$ cat src/rtl/key_conditioner.sv
// key_conditioner
//
// Input conditioning for the bomb-game board controls. Each raw pushbutton and
// slide switch is brought into the clk domain through a two-flop synchroniser.
// It is then debounced with a per-channel stability counter. The block also
// derives a single-cycle press strobe and a single-cycle long-press strobe for
// each button, plus one change strobe shared by all switches.
//
// Parameters
//   DB_CYCLES    consecutive stable synchronised cycles before a level moves (>= 2)
//   LONG_CYCLES  cycles of debounced hold before the long-press strobe (> DB_CYCLES)
//
// Ports
//   clk         system clock
//   rst_n       synchronous active-low reset
//   BTN1, BTN6  raw active-high buttons (asynchronous)
//   SW7, SW     raw slide switches (asynchronous)
//   btn1_lvl, btn6_lvl      debounced button levels
//   btn1_pulse, btn6_pulse  one-cycle strobe in the first cycle a button level reads 1
//   btn1_long, btn6_long    one-cycle strobe after LONG_CYCLES cycles of hold
//   sw7_lvl, sw_lvl         debounced switch levels
//   sw_chg                  one-cycle strobe, the cycle after any switch level changed
//
// Channel order inside the vectors: 0 BTN1, 1 BTN6, 2 SW7, 3..9 SW[0..6].
module key_conditioner #(
  parameter int DB_CYCLES   = 20000,
  parameter int LONG_CYCLES = 1000000
) (
  input  logic       clk,
  input  logic       rst_n,
  input  logic       BTN1,
  input  logic       BTN6,
  input  logic       SW7,
  input  logic [6:0] SW,
  output logic       btn1_lvl,
  output logic       btn6_lvl,
  output logic       btn1_pulse,
  output logic       btn6_pulse,
  output logic       btn1_long,
  output logic       btn6_long,
  output logic       sw7_lvl,
  output logic [6:0] sw_lvl,
  output logic       sw_chg
);

  localparam int NCH    = 10;
  localparam int NBTN   = 2;
  localparam int DB_W   = $clog2(DB_CYCLES);
  localparam int HOLD_W = $clog2(LONG_CYCLES);

  localparam logic [DB_W-1:0]   DB_LAST  = DB_W'(DB_CYCLES - 1);
  localparam logic [HOLD_W-1:0] HOLD_PRE = HOLD_W'(LONG_CYCLES - 2);
  localparam logic [HOLD_W-1:0] HOLD_MAX = HOLD_W'(LONG_CYCLES - 1);

  typedef enum logic [1:0] {
    IDLE  = 2'd0,
    HELD  = 2'd1,
    FIRED = 2'd2
  } hold_state_t;

  function automatic logic [DB_W-1:0] db_sat_inc(input logic [DB_W-1:0] v);
    return (v == DB_LAST) ? v : v + 1'b1;
  endfunction

  function automatic logic [HOLD_W-1:0] hold_sat_inc(input logic [HOLD_W-1:0] v);
    return (v == HOLD_MAX) ? v : v + 1'b1;
  endfunction

  logic [NCH-1:0]  raw;
  logic [NCH-1:0]  sync_p0;
  logic [NCH-1:0]  sync_p1;
  logic [NCH-1:0]  lvl_p2;
  logic [NCH-1:0]  lvl_nxt;
  logic [DB_W-1:0] db_cnt_p2  [NCH];
  logic [DB_W-1:0] db_cnt_nxt [NCH];

  logic [NBTN-1:0] press_p2;
  logic [7:0]      sw_prev_p3;
  logic            sw_chg_p3;

  hold_state_t     hold_st      [NBTN];
  hold_state_t     hold_st_nxt  [NBTN];
  logic [HOLD_W-1:0] hold_cnt     [NBTN];
  logic [HOLD_W-1:0] hold_cnt_nxt [NBTN];
  logic [NBTN-1:0] long_nxt;
  logic [NBTN-1:0] long_p2;

  assign raw = {SW, SW7, BTN6, BTN1};

  // Stage p0/p1: two-flop synchroniser
  always_ff @(posedge clk) begin
    if (!rst_n) begin
      sync_p0 <= '0;
      sync_p1 <= '0;
    end else begin
      sync_p0 <= raw;
      sync_p1 <= sync_p0;
    end
  end

  // Stage p2: debounce. The counter only advances while the synchronised value
  // disagrees with the held level; any agreement restarts it from zero.
  always_comb begin
    for (int i = 0; i < NCH; i++) begin
      lvl_nxt[i]    = lvl_p2[i];
      db_cnt_nxt[i] = '0;
      if (sync_p1[i] != lvl_p2[i]) begin
        if (db_cnt_p2[i] == DB_LAST) begin
          lvl_nxt[i] = ~lvl_p2[i];
        end else begin
          db_cnt_nxt[i] = db_sat_inc(db_cnt_p2[i]);
        end
      end
    end
  end

  always_ff @(posedge clk) begin
    if (!rst_n) begin
      lvl_p2   <= '0;
      press_p2 <= '0;
      for (int i = 0; i < NCH; i++) begin
        db_cnt_p2[i] <= '0;
      end
    end else begin
      lvl_p2   <= lvl_nxt;
      // Registered alongside the level so the strobe lines up with its first 1 cycle.
      press_p2 <= lvl_nxt[NBTN-1:0] & ~lvl_p2[NBTN-1:0];
      for (int i = 0; i < NCH; i++) begin
        db_cnt_p2[i] <= db_cnt_nxt[i];
      end
    end
  end

  // Long-press FSM, one per button. It follows the next-state level so that the
  // hold count is aligned with the cycles in which the registered level reads 1:
  // the count is 0 in the first such cycle and the strobe lands in cycle LONG_CYCLES.
  always_comb begin
    for (int b = 0; b < NBTN; b++) begin
      hold_st_nxt[b]  = hold_st[b];
      hold_cnt_nxt[b] = hold_cnt[b];
      long_nxt[b]     = 1'b0;
      case (hold_st[b])
        IDLE: begin
          if (lvl_nxt[b]) begin
            hold_st_nxt[b]  = HELD;
            hold_cnt_nxt[b] = '0;
          end
        end
        HELD: begin
          if (!lvl_nxt[b]) begin
            hold_st_nxt[b]  = IDLE;
            hold_cnt_nxt[b] = '0;
          end else begin
            hold_cnt_nxt[b] = hold_sat_inc(hold_cnt[b]);
            if (hold_cnt[b] == HOLD_PRE) begin
              long_nxt[b]    = 1'b1;
              hold_st_nxt[b] = FIRED;
            end
          end
        end
        FIRED: begin
          if (!lvl_nxt[b]) begin
            hold_st_nxt[b]  = IDLE;
            hold_cnt_nxt[b] = '0;
          end
        end
        default: begin
          hold_st_nxt[b]  = IDLE;
          hold_cnt_nxt[b] = '0;
        end
      endcase
    end
  end

  always_ff @(posedge clk) begin
    if (!rst_n) begin
      long_p2 <= '0;
      for (int b = 0; b < NBTN; b++) begin
        hold_st[b]  <= IDLE;
        hold_cnt[b] <= '0;
      end
    end else begin
      long_p2 <= long_nxt;
      for (int b = 0; b < NBTN; b++) begin
        hold_st[b]  <= hold_st_nxt[b];
        hold_cnt[b] <= hold_cnt_nxt[b];
      end
    end
  end

  // Stage p3: switch change strobe, one cycle after the level edge; several
  // simultaneous toggles collapse into one strobe.
  always_ff @(posedge clk) begin
    if (!rst_n) begin
      sw_prev_p3 <= '0;
      sw_chg_p3  <= 1'b0;
    end else begin
      sw_prev_p3 <= lvl_p2[NCH-1:NBTN];
      sw_chg_p3  <= |(lvl_p2[NCH-1:NBTN] ^ sw_prev_p3);
    end
  end

  assign btn1_lvl   = lvl_p2[0];
  assign btn6_lvl   = lvl_p2[1];
  assign btn1_pulse = press_p2[0];
  assign btn6_pulse = press_p2[1];
  assign btn1_long  = long_p2[0];
  assign btn6_long  = long_p2[1];
  assign sw7_lvl    = lvl_p2[2];
  assign sw_lvl     = lvl_p2[9:3];
  assign sw_chg     = sw_chg_p3;

endmodule

$ cat config.mk
export PLATFORM = asap7
export DESIGN_NAME = key_conditioner
export DESIGN_NICKNAME = d
export VERILOG_FILES = /design/src/rtl/key_conditioner.sv
export SDC_FILE = /design/constraint.sdc
export NUM_CORES = 1
export LEC_CHECK = 0
export ABC_CLOCK_PERIOD_IN_PS = 480
export BUFFER_PORTS_ARGS = -buffer_cell BUFx2_ASAP7_75t_R
export CAP_MARGIN = 20
export CORE_UTILIZATION = 55
export CORNER = TC
export CTS_CLUSTER_DIAMETER = 20
export DETAILED_ROUTE_END_ITERATION = 16
export GPL_TIMING_DRIVEN = 0
export MAX_ROUTING_LAYER = M5
export PLACE_DENSITY = 0.74
export SYNTH_ARGS = -nofsm -noshare
export SYNTH_HDL_FRONTEND = slang
export SYNTH_SLANG_ARGS = --single-unit
$ cat constraint.sdc
# times in ps, capacitances in fF
create_clock -name clk -period 480 [get_ports clk]
set_input_delay 48 -clock clk [delete_from_list [all_inputs] [get_ports clk]]
set_output_delay 48 -clock clk [all_outputs]
set_load 1 [all_outputs]
After elaboration in Yosys (flattened, before gate mapping)
Memories as Yosys holds them, arrays and structs flattened.
Cells that the tools add are included.
Storage, ports and cells
  register bits after elaboration: 43
  memories: 3
  output and inout bits: 15
  bits of input ports: 12
  bits in writable memories: 194
  word-level logic and storage cells: 161
Operators by class
  $add $sub $neg: 12
  equal/unequal tests: 28
  muxes and demuxes: 62
  bitwise operators: 27
  reduce and logical (&&, ||, !) cells: 13
Memory list
  db_cnt_p2: words 10, width 15, read ports 10, clocked after memory_dff 0, write ports 10, RTL line 74  | logic [DB_W-1:0] db_cnt_p2 [NCH];
  hold_cnt: words 2, width 20, read ports 2, clocked after memory_dff 0, write ports 2, RTL line 83  | logic [HOLD_W-1:0] hold_cnt [NBTN];
  hold_st: words 2, width 2, read ports 2, clocked after memory_dff 0, write ports 2, RTL line 81  | hold_state_t hold_st [NBTN];
Operators with widths (number)
  15-bit 2-to-1 mux: 30
  20-bit 2-to-1 mux: 10
  15-bit by 1-bit adder with 15-bit output, second input constant: 10
  15-bit equality test, second input constant: 10
  20-bit case mux with 3 select lines: 2
  20-bit equality test, second input constant: 4
  20-bit by 1-bit adder with 20-bit output, second input constant: 2
  2-bit 2-to-1 mux: 10
  2-bit AND reduction: 8
  1-bit OR: 14
  2-bit case mux with 3 select lines: 2
  1-bit != test: 10
  1-bit inverter: 10
  1-bit 2-to-1 mux: 8
  8-bit OR reduction: 1
  8-bit XOR: 1
  3-bit AND reduction: 2
  2-bit by 1-bit equality test with 1-bit output, second input constant: 2
  2-bit equality test, second input constant: 2
  2-bit logical NOT: 2
  2-bit bitwise AND: 1
  2-bit inverter: 1

Logic depth before layout (Yosys ltp)
Gate-level depths: netlist of the first run.
  word-level depth: 6
  gate-level depth with buffers: 8
  mapped depth without buffers: 6

Worst setup path after synthesis of the first run
No wires, ideal clock.
  path type: flip-flop to flip-flop
  start: memory db_cnt_p2[4][0] in the netlist's numbering
  end: memory db_cnt_p2[4][13] in the netlist's numbering
  library setup time: 20.3 ps
  cell stages (with the launch flop): 7
  data arrival time: 330.4 ps
  clock period less this slack: 350.6 ps
  path slack: 129.4 ps
  data required time: 459.7 ps
  path buffers: 0
  cell sequence: DFFHQNx1 OR5x1 OR5x1 OR3x1 OR3x1 XOR2x2 AND3x1
RTL lines (RTL line)
  start, declared: 74

==> results of run 1 <==
==> layout by cell type, fill, tap and decap left out, types with 3 or more instances in the layout <==
cell      netlist  routed
NOR2x1         28      28
AO21x1          6       6
NAND2x1        98      98
INVx1         106     106
AOI211x1        3       3
XOR2x2         47      47
AND3x1        154     154
BUFx3           6       6
OR3x1          85      85
OR2x2          41      41
BUFx2          36     101
AOI21x1         3       3
OAI21x1        30      30
BUFx4           0       3
BUFx8           0      25
NOR3x1          5       5
OA211x2        12      12
OR5x1          27      27
OA21x2         22      22
BUFx6f          3       3
DFFHQNx1      237     237
OR4x1          40      40
BUFx4f          0       9
XNOR2x2        10      10
AND2x2         71      71
OA31x2          7       7
AND4x1         60      60
AO32x1         20      20
AND5x1         10      10
==> per-stage QoR <==
| stage | total power, mW | hold WS, ps | utilization, % | area (um2) | setup WS, ps |
|---|---|---|---|---|---|
| finish | 1.073 | 3.775 | 60.85 | 172.2 | 97.83 |
| global route | 1.099 | 0.07104 | 60.85 | 172.2 | 89.50 |
| CTS | 1.080 | 0.2297 | 60.80 | 172.0 | 100.1 |
| detailed placement | 0.6290 | 49.12 | 57.64 | 163.1 | 101.1 |
| global placement | 0.6288 | 49.04 | 57.64 | 163.1 | 104.0 |
| floorplan | 0.6240 | 48.86 | - | 157.6 | 129.4 |
==> per-layer routing <==
| layer | vias up | wire length (um) | GRT usage (%) |
|---|---|---|---|
| M1 | 4309 | - | - |
| M2 | 5601 | 1091 | 21.44 |
| M3 | 411 | 1248 | 17.60 |
| M4 | 57 | 172 | 1.553 |
| M5 | 0 | 55 | 1.772 |
| M6 | 0 | 0 | - |
| M7 | - | 0 | - |
==> worst max-delay path, stage by stage, from the launching register on <==
cell,delay [ps]
DFFHQNx1,71
OR4x1,53
OR4x1,50
OAI21x1,47
AND3x1,53
BUFx6f,31
OA31x2,32
OA31x2,25
==> cell type report <==
type	count	share of cell area (%)
tap	124	2.100
timing repair buffer	56	2.371
multi-input combinational	789	46.65
clock buffer	47	3.963
inverter	106	2.693
sequential	237	40.14
buffer	45	2.083
==> cells by family (layout without fill, tap and decap cells) <==
logic type	count (synthesis)	after routing	synth area share, %
and+or+nand+nor	623	623	36.53
DFF	237	237	43.84
buffers and inverters	151	254	5.216
AOI/OAI and AO/OA	109	109	8.611
xor gates and xnor gates	57	57	5.799
==> power by group through the flow <==
stage,Sequential (mW),Clock (mW),Combinational (mW)
floorplan,0.610,0,0.0136
global placement,0.611,0,0.0182
detailed placement,0.611,0,0.0183
CTS,0.592,0.466,0.0223
global route,0.591,0.485,0.0238
finish,0.592,0.459,0.0224
==> worst max-delay path by stage <==
stage | to | cells past startpoint | slack (ps) | from
2_1_floorplan | db_cnt_p2[4][13] | 6 | 129 | db_cnt_p2[4][0]
3_3_place_gp | hold_cnt[0][11] | 7 | 104 | db_cnt_p2[0][0]
3_5_place_dp | hold_cnt[0][19] | 7 | 101 | db_cnt_p2[0][0]
4_1_cts | hold_cnt[0][17] | 7 | 100 | db_cnt_p2[0][0]
5_1_grt | hold_cnt[0][17] | 7 | 90 | db_cnt_p2[0][0]
6_report | hold_cnt[0][19] | 7 | 98 | db_cnt_p2[0][0]
==> sequential cells by signal, indices dropped and copies added (netlist names) <==
register and flops:
db_cnt_p2 150, hold_cnt 40, hold_st 4, long_p2 2, lvl_p2 10, press_p2 2, sw_chg 1, sw_prev_p3 8
sync_p0 10, sync_p1 10
==> cells in the mapped netlist, drive strengths merged <==
library cell and instances:
BUF 45, XOR2 47, NAND2 98, AO21 6, NAND3 2, OR3 86
OA211 12, DFFHQN 237, AOI221 2, OA21 22, NOR3 5, OA221 1
AND3 154, AOI21 3, OR4 40, OA31 7, OAI21 30, NOR2 28
AO221 2, AND2 71, AND5 10, OR5 27, AND4 61, OR2 41
INV 106, AOI211 3, XNOR2 10, AO31 1, AO32 20
==> out/results.tsv, run 1 <==
stage	metric	value	unit
status	status	finished, final reports clean	
timing	Rel. slew slack	74.21	%
yosys	synthesized area	157.6	um2
routing	DRC Markers	0	
place	DPL Wire Length	1772	um
timing	Final Hold Vio Count	0	
yosys	Gate Count Post-Synth	1177	
worst_setup_path	Worst Path Max Fanout	10	
cells_and_area	Final Non-Filler Cells	1404	
worst_setup_path	Crit path arrival time	466	ps
pwr	maximum VDD drop	2.332	mV
yosys	Avg Cell Area, Syn	0.1339	um2
yosys	Netlist cell types	33	
clocking	Worst-Skew Late Latency	100	ps
clocking	Worst-path clk slew	16	ps
pwr	sw frac	19.94	%
timing	TNS Setup	0	ps
timing	Max Slew Vio Count	0	
die	die area	358.3	um2
routing	Pre-antenna DRT Iters	4	
pwr	Leak	160.7	nW
worst_hold_path	worst hold path cell count	3	
die	Initial Utilization	55.71	%
worst_setup_path	kind of critical path	register to register	
die	Ports	27	
worst_setup_path	startpoint types	register	
grt	largest net degree at the start of global routing	15	
worst_hold_path	Hold EP	lvl_p2[0]	
routing	Vias/cell	7.392	
cells_and_area	fraction of layout cells with a size suffix above 1	28.28	%
routing	vias	10378	
routing	drt initial violations	236	
routing	Antenna Violating Nets Remaining	0	
cells_and_area	area grow syn2layout	9.212	%
grt	GRT Util Overall	11.37	%
pwr	power per standard cell area	6231	nW/um2
clocking	CTS buffer count	28	
cells_and_area	# fillers	1400	
worst_setup_path	reg2reg setup slack	98	ps
clocking	TritonCTS clock tree	built	
yosys	sequential area share after synthesis	43.84	%
yosys	post-synth top area cell	DFFHQNx1	
place	GP Congestion	0.6142	
pwr	Switch Pwr	213.9	uW
timing	period utilisation layout	79.62	%
routing	final wirelength	2567	um
cells_and_area	antenna cells	0	
timing	RSZ-0062 raised after global routing	no	
cells_and_area	storage element area	69.11	um2
timing	Tightest Pin Transition	82.52	ps
die	Die Ht	18.93	um
grt	first-pass GRT wire length	4351	um
worst_setup_path	R2R cell count	7	
clocking	Root Driver	BUFx4	
worst_hold_path	hold_sp	rst_n	
yosys	Syn. warnings	1	
pwr	internal cell power	858.7	uW
routing	DR WL/cell	1.828	um
cells_and_area	Layout Nets	1275	
worst_hold_path	hold crit path type	input pin to register	
worst_setup_path	critical path data required time	564	ps
place	Placed Cells	1326	
yosys	largest cells by area after synthesis	DFFHQNx1 (44%), AND3x1 (8.5%), NAND2x1 (5.4%)	
timing	final setup violation count	0	
worst_setup_path	R2R Path Start	db_cnt_p2[0][0]	
timing	clock skew	7.535	ps
die	row count	62	
clocking	clock buffer depth	3	
pwr	part of the power in registers	55.2	%
grt	GRT Residual Overflow	0	
clocking	clock net sink count	237	
worst_setup_path	Critical Path End Type	register	
yosys	Net Count, Synth	1189	
place	number of port buffers	25	
grt	vias in the first global route	9738	
clocking	H-tree Lvls	1	
die	core box area	282.9	um2
clocking	number of hold buffers added after CTS	29	
worst_setup_path	R2R Path End	hold_cnt[0][19]	
timing	Period minus WS final	382.2	ps
clocking	cts repair resizes	0	
pwr	Comb pwr share	2.1	%
timing	Fmax	2.617	GHz
yosys	post-synth top area share	43.84	%
cells_and_area	multi-input logic area	80.31	um2
clocking	Post-CTS Setup Bufs	0	
die	die width	18.93	um
yosys	flops & latches, synth	237	
job	max_cap viols	0	
pwr	Clk pwr share	42.8	%
(Power assumes the default switching activity.)
==> run 2: changes to the inputs <==
ABC_CLOCK_PERIOD_IN_PS = 310   (was 480)
PLACE_DENSITY = 0.76   (was 0.74)
clock period = 310 ps   (was 480 ps; I/O delays follow)
==> run 2 against run 1 <==
  * The run now ends with negative setup slack unresolved
  * Sequential share of layout area decreased by 2.9 points
  * Combinational power increased by 79%
  * Clock power increased by 60%
  * Final cell count increased by 8.9%
  * Sequential power increased by 55%
  * Core utilization increased by 4.8 points
  * Register-to-register slack got worse by 130 ps
  * Non-clock buffer count increased by 123
  * Die area unchanged
  * Count of clock-buffer cells in the layout unchanged
  * Design area increased by 7.8%
  * Global-route usage increased by 0.89 points
  * Largest cell class unchanged
==> out/results.tsv, run 2 (synthesized netlist as in run 1, its figures left out) <==
stage	metric	value	unit	change
clocking	Root Driver	BUFx4		
status	status	complete, but fails checks		
worst_hold_path	hold crit path type	input pin to register		
pwr	Switch Pwr	346.4	uW	+62%
cells_and_area	commonest non-fill, non-tap cell in the layout	DFFHQNx1		
die	Die Ht	18.93	um	unchanged
cells_and_area	Layout Nets	1399		+9.7%
die	row count	62		unchanged
worst_setup_path	startpoint types	register		
pwr	maximum VDD drop	3.111	mV	+33%
routing	Vias/cell	7.273		-1.6%
die	Ports	27		unchanged
worst_setup_path	reg2reg setup slack	-34	ps	-132 ps
timing	Rel. slew slack	78.16	%	+3.9 points
worst_hold_path	hold_sp	rst_n		
routing	DR WL/cell	1.867	um	+2.1%
routing	DRC Markers	0		unchanged
clocking	H-tree Lvls	1		unchanged
cells_and_area	Biggest register	db_cnt_p2		
timing	Tightest Pin Transition	69.90	ps	-12.62 ps
cells_and_area	storage element area	69.11	um2	unchanged
pwr	Comb pwr share	2.4	%	+0.3 points
die	die width	18.93	um	unchanged
routing	Antenna Violating Nets Remaining	0		unchanged
grt	first-pass GRT wire length	4691	um	+7.8%
die	Initial Utilization	55.71	%	unchanged
cells_and_area	antenna cells	0		unchanged
job	max_cap viols	0		unchanged
timing	RSZ-0062 raised after global routing	yes		
pwr	sw frac	20.52	%	+0.58 points
clocking	Worst-Skew Late Latency	103	ps	+3 ps
worst_setup_path	R2R Path Start	db_cnt_p2[0][1]		
routing	DR WL M3	1436	um	+15%
worst_setup_path	kind of critical path	register to register		
worst_setup_path	Critical Path End Type	register		
worst_setup_path	critical path data required time	403	ps	-161 ps
timing	final setup violation count	42		+42
timing	Setup WS post-layout	-34.07	ps	-131.9 ps
cells_and_area	most frequent cells in the layout	DFFHQNx1 (237), AND3x1 (150), BUFx3 (108), INVx1 (106), BUFx2 (99)		
clocking	CTS buffer count	29		+3.6%
pwr	Clk pwr share	43.4	%	+0.6 points
pwr	internal cell power	1.342	mW	+56%
clocking	Worst-path clk slew	16	ps	about the same
die	core box area	282.9	um2	unchanged
pwr	power per standard cell area	9095	nW/um2	+46%
cells_and_area	Core Util, Final	65.61	%	+4.8 points
timing	Max Slew Vio Count	0		unchanged
timing	period utilisation layout	111.0	%	+31 points
timing	Period minus WS final	344.1	ps	-38.09 ps
timing	clock skew	7.984	ps	+0.4488 ps
clocking	TritonCTS clock tree	built		
place	number of port buffers	25		unchanged
worst_setup_path	start point of the critical path	db_cnt_p2[0][1]		
pwr	Leak	191.9	nW	+19%
worst_setup_path	Crit path arrival time	437	ps	-29 ps
routing	drt initial violations	288		+22%
routing	M4 wire len	243	um	+41%
routing	M2 wire length	1115	um	+2.2%
clocking	clock net sink count	237		unchanged
place	GP Congestion	0.6080		-1.0%
place	DPL Wire Length	1787	um	+0.84%
grt	largest net degree at the start of global routing	16		+1
grt	GRT Residual Overflow	0		unchanged
worst_setup_path	Worst Path Max Fanout	7		-3
die	die area	358.3	um2	unchanged
grt	GRT Util Overall	12.26	%	+0.89 points
routing	vias	11121		+7.2%
pwr	part of the power in registers	54.2	%	-1.0 points
status	failing checks	negative setup slack		
timing	Fmax	2.906	GHz	+11%
routing	Pre-antenna DRT Iters	4		unchanged
grt	vias in the first global route	10403		+6.8%
pwr	Tot Pwr	1.688	mW	+57%
routing	final wirelength	2854	um	+11%
cells_and_area	# fillers	1382		-1.3%
cells_and_area	top flop regs	db_cnt_p2 (150), hold_cnt (40)		
cells_and_area	fraction of layout cells with a size suffix above 1	35.23	%	+7.0 points
cells_and_area	area grow syn2layout	17.76	%	
timing	Final Hold Vio Count	0		unchanged
clocking	clock buffer depth	3		unchanged
cells_and_area	Largest register FFs	150		unchanged
cells_and_area	multi-input logic area	81.17	um2	+1.1%
## run 2: changes by cell type in the layout (fill, tap and decap cells not counted), moves of 2 or more
cell     previous run  this run
AND3x4              0         3
BUFx6f              3        20
AND5x1             10         8
BUFx3               6       108
BUFx12f             0         3
BUFx10              0         3
INVx6               0         2
AND3x1            154       150
AND5x2              0         2
BUFx2             101        99
## run 2: per-stage QoR
step                      instances  instance area, um2  hold slack [ps]  setup slack, ps  setup TNS (ps)
after CTS                      1500               182.8           0.8146           -42.71          -870.7
after detailed placement       1326               163.7            49.37           -67.40           -2329
after global routing           1529               185.6            6.912           -41.55           -1124
final                          1529               185.6            10.27           -34.07          -712.1
after floorplan                1177               158.3            37.05           -40.65          -930.8
after global placement         1326               163.7            49.44           -65.76           -2194
## run 2: cell type report
class                      instances  share of cell area (%)
tap                              124                   1.948
clock buffer                      47                   3.699
timing repair buffer             182                   8.380
sequential                       237                   37.23
buffer                            42                   2.396
clock inverter                     2                  0.1257
inverter                         106                   2.498
multi-input combinational        789                   43.72
## run 2: critical path: stages, from the launching register on
cell and delay [ps]:
DFFHQNx1 61, OR4x1 45, OR4x1 44, OAI21x1 30, BUFx6f 29, AOI21x1 27, OR3x2 53, OA221x2 40
## run 2: metal layers
metal / vias to the layer above / share of wire [%] / GRT usage (%)
M1: 4557 / - / -
M2: 5966 / 39 / 21.81
M3: 529 / 50 / 19.98
M4: 69 / 8.5 / 2.020
M5: 0 / 2.0 / 1.658
M6: 0 / 0 / -
M7: - / 0 / -
## run 2: what timing repair did
item / CTS / global route
endpoints found under the setup margin: 80 / 75
pin swaps: 51 / 32
setup buffers: 76 / 29
hold endpoints to repair: 81 / 4
resized for setup: 35 / 9
hold buffers: 42 / 1
gates cloned: 9 / 0
## run 2: final timing paths
| check | to | depth (start not counted) |
|---|---|---|
| max reg2reg | hold_cnt[0][3] | 7 |
| min | lvl_p2[1] | 4 |
| min reg2reg | sync_p1[8] | 1 |
| max | hold_cnt[0][3] | 7 |
## run 2: power groups by stage
stage	logic, mW	registers (mW)	clock network, mW
floorplan	0.0210	0.945	0
finish	0.0402	0.915	0.733
CTS	0.0394	0.915	0.742
detailed placement	0.0282	0.946	0
global route	0.0420	0.913	0.774
global placement	0.0281	0.945	0
==> run 3: changes to the inputs <==
HOLD_SLACK_MARGIN = 6.0   (was default)
RECOVER_POWER = 25   (was default)
==> run 3 against run 2 <==
  * The run still ends with negative setup slack unresolved
  * Clock power is essentially flat
  * Count of clock-buffer cells in the layout is the same
  * Via count shrank 0.13%
  * Total power is essentially flat
  * Sequential share of layout area is essentially flat
  * Final cell count is essentially flat
  * First-iteration DRC count grew 4.5%
  * Hold slack gained 4.3 ps
  * Non-clock buffer count grew 1
  * Sequential cell count is the same
  * Global-route usage is essentially flat
  * Largest cell class unchanged
  * Largest power group unchanged
==> out/results.tsv, run 3 (synthesized netlist as in run 1, its figures left out) <==
stage	metric	value	unit	change
routing	final wirelength	2865	um	+0.39%
die	core box area	282.9	um2	unchanged
timing	Setup WS post-layout	-33.58	ps	+0.4937 ps
worst_setup_path	kind of critical path	register to register		
routing	Vias/cell	7.259		-0.20%
timing	final setup violation count	41		-2.4%
routing	DRC Markers	0		unchanged
status	failing checks	negative setup slack		
clocking	Root Driver	BUFx4		
place	DPL Wire Length	1787	um	unchanged
pwr	maximum VDD drop	3.111	mV	about the same
worst_setup_path	Worst Path Max Fanout	7		unchanged
job	max_cap viols	0		unchanged
pwr	Leak	191.8	nW	about the same
worst_setup_path	Top delay family on crit path	simple AND/OR/NAND/NOR gates		
place	GP Congestion	0.6080		unchanged
timing	Period minus WS final	343.6	ps	-0.4937 ps
cells_and_area	antenna cells	0		unchanged
timing	Final Hold Vio Count	0		unchanged
timing	Fmax	2.911	GHz	+0.14%
place	Placement Setup Slack	-67.40	ps	unchanged
routing	DR WL/cell	1.873	um	+0.32%
cells_and_area	Largest register FFs	150		unchanged
cells_and_area	area grow syn2layout	17.77	%	about the same
grt	vias in the first global route	10403		unchanged
worst_hold_path	hold crit path type	input pin to register		
timing	TNS Setup	-720.4	ps	-8.273 ps
cells_and_area	fraction of layout cells with a size suffix above 1	35.28	%	+0.046 points
timing	Rel. slew slack	78.00	%	-0.16 points
worst_setup_path	critical path data required time	403	ps	about the same
timing	period utilisation layout	110.8	%	-0.16 points
grt	GRT Residual Overflow	0		unchanged
die	Ports	27		unchanged
cells_and_area	final instance area	185.6	um2	about the same
die	row count	62		unchanged
routing	Pre-antenna DRT Iters	4		unchanged
grt	largest net degree at the start of global routing	16		unchanged
timing	clock skew	8.076	ps	+0.09160 ps
cells_and_area	# fillers	1386		+0.29%
worst_setup_path	Buf+Inv Stages, Crit Path	1		unchanged
routing	drt initial violations	301		+4.5%
status	status	complete, but fails checks		
clocking	TritonCTS clock tree	built		
clocking	CTS buffer count	29		unchanged
die	Initial Utilization	55.71	%	unchanged
place	Post-DP Area	163.7	um2	unchanged
cells_and_area	top flop regs	db_cnt_p2 (150), hold_cnt (40)		
timing	Tightest Pin Transition	70.41	ps	+0.5039 ps
cells_and_area	Biggest register	db_cnt_p2		
worst_setup_path	CP max stage delay	61	ps	about the same
worst_setup_path	slowest library cell on the worst path	DFFHQNx1		
worst_setup_path	most frequent CP cell	OR4x1		
cells_and_area	multi-input logic area	81.17	um2	unchanged
place	number of port buffers	25		unchanged
die	die area	358.3	um2	unchanged
cells_and_area	commonest non-fill, non-tap cell in the layout	DFFHQNx1		
pwr	power per standard cell area	9094	nW/um2	about the same
routing	vias	11106		-0.13%
timing	Max Slew Vio Count	0		unchanged
clocking	Worst-path clk slew	16	ps	about the same
clocking	clock net sink count	237		unchanged
worst_setup_path	startpoint types	register		
die	die width	18.93	um	unchanged
routing	Antenna Violating Nets Remaining	0		unchanged
timing	final hold slack	14.58	ps	+4.308 ps
grt	GRT Util Overall	12.28	%	+0.015 points
cells_and_area	storage element area	69.11	um2	unchanged
die	Die Ht	18.93	um	unchanged
worst_setup_path	Critical Path End Type	register		
cells_and_area	most frequent cells in the layout	DFFHQNx1 (237), AND3x1 (150), INVx1 (106), BUFx2 (104), BUFx3 (104)		
timing	RSZ-0062 raised after global routing	yes		
cells_and_area	Final Non-Filler Cells	1530		+0.065%
worst_setup_path	crit path cell chain	OR4x1 -> OR4x1 -> OAI21x1 -> BUFx6f -> AOI21x1 -> OR3x2 -> OA221x2		
place	Placed Cells	1326		unchanged
clocking	Worst-Skew Late Latency	103	ps	about the same
grt	first-pass GRT wire length	4696	um	+0.11%
cells_and_area	Layout Nets	1400		+0.071%
worst_setup_path	Crit path arrival time	437	ps	about the same
clocking	H-tree Lvls	1		unchanged
clocking	clock buffer depth	3		unchanged
## run 3: changes by cell type in the layout (fill, tap and decap cells not counted), sizes merged
cell	change
BUF	+1
## run 3: timing repair
action	4_1_cts	5_1_grt
pin swaps	51	32
cloned	9	0
resized for setup	35	9
endpoints found under the setup margin	80	75
hold endpoints to repair	91	0
setup buffers	76	30
hold buffers	43	0
## run 3: metrics by stage
step / power [mW] / util, %
finish: 1.688 / 65.61
global route: 1.729 / 65.61
CTS: 1.696 / 64.65
detailed placement: 0.9737 / 57.86
global placement: 0.9735 / 57.86
floorplan: 0.9661 / -
## run 3: path summary, 6_finish.rpt
check                           slack (ps)  cells past startpoint       startpoint              to
worst min register to register          46                      1       sync_p0[8]      sync_p1[8]
worst max-delay path                   -34                      7  db_cnt_p2[0][1]  hold_cnt[0][3]
worst max register to register         -34                      7  db_cnt_p2[0][1]  hold_cnt[0][3]
worst min-delay path                    15                      6            SW[3]      sync_p0[6]
## run 3: worst register-to-register path, delay by kind of cell, from the launching register on
kind,cells,stage delay [ps]
buf+inv,1,30
compound gates,3,100
simple gates,3,143
flops,1,61
## run 3: final cells by class
type | instances | share of cell area, %
clock inverter | 2 | 0.1257
tap | 124 | 1.948
multi-input combinational | 789 | 43.72
timing repair buffer | 183 | 8.388
sequential | 237 | 37.23
buffer | 42 | 2.395
inverter | 106 | 2.497
clock buffer | 47 | 3.699
## run 3: report_power, final
group          internal, mW  switching, mW
sequential            0.912        0.00300
clock                 0.410          0.323
combinational        0.0197         0.0204
total                  1.34          0.346
## run 3: layer usage
metal	vias up	GRT usage, %	wire (um)
M7	-	-	0
M6	0	-	0
M5	0	1.544	53
M4	60	2.009	239
M3	522	20.03	1447
M2	5965	21.92	1126
M1	4559	-	-
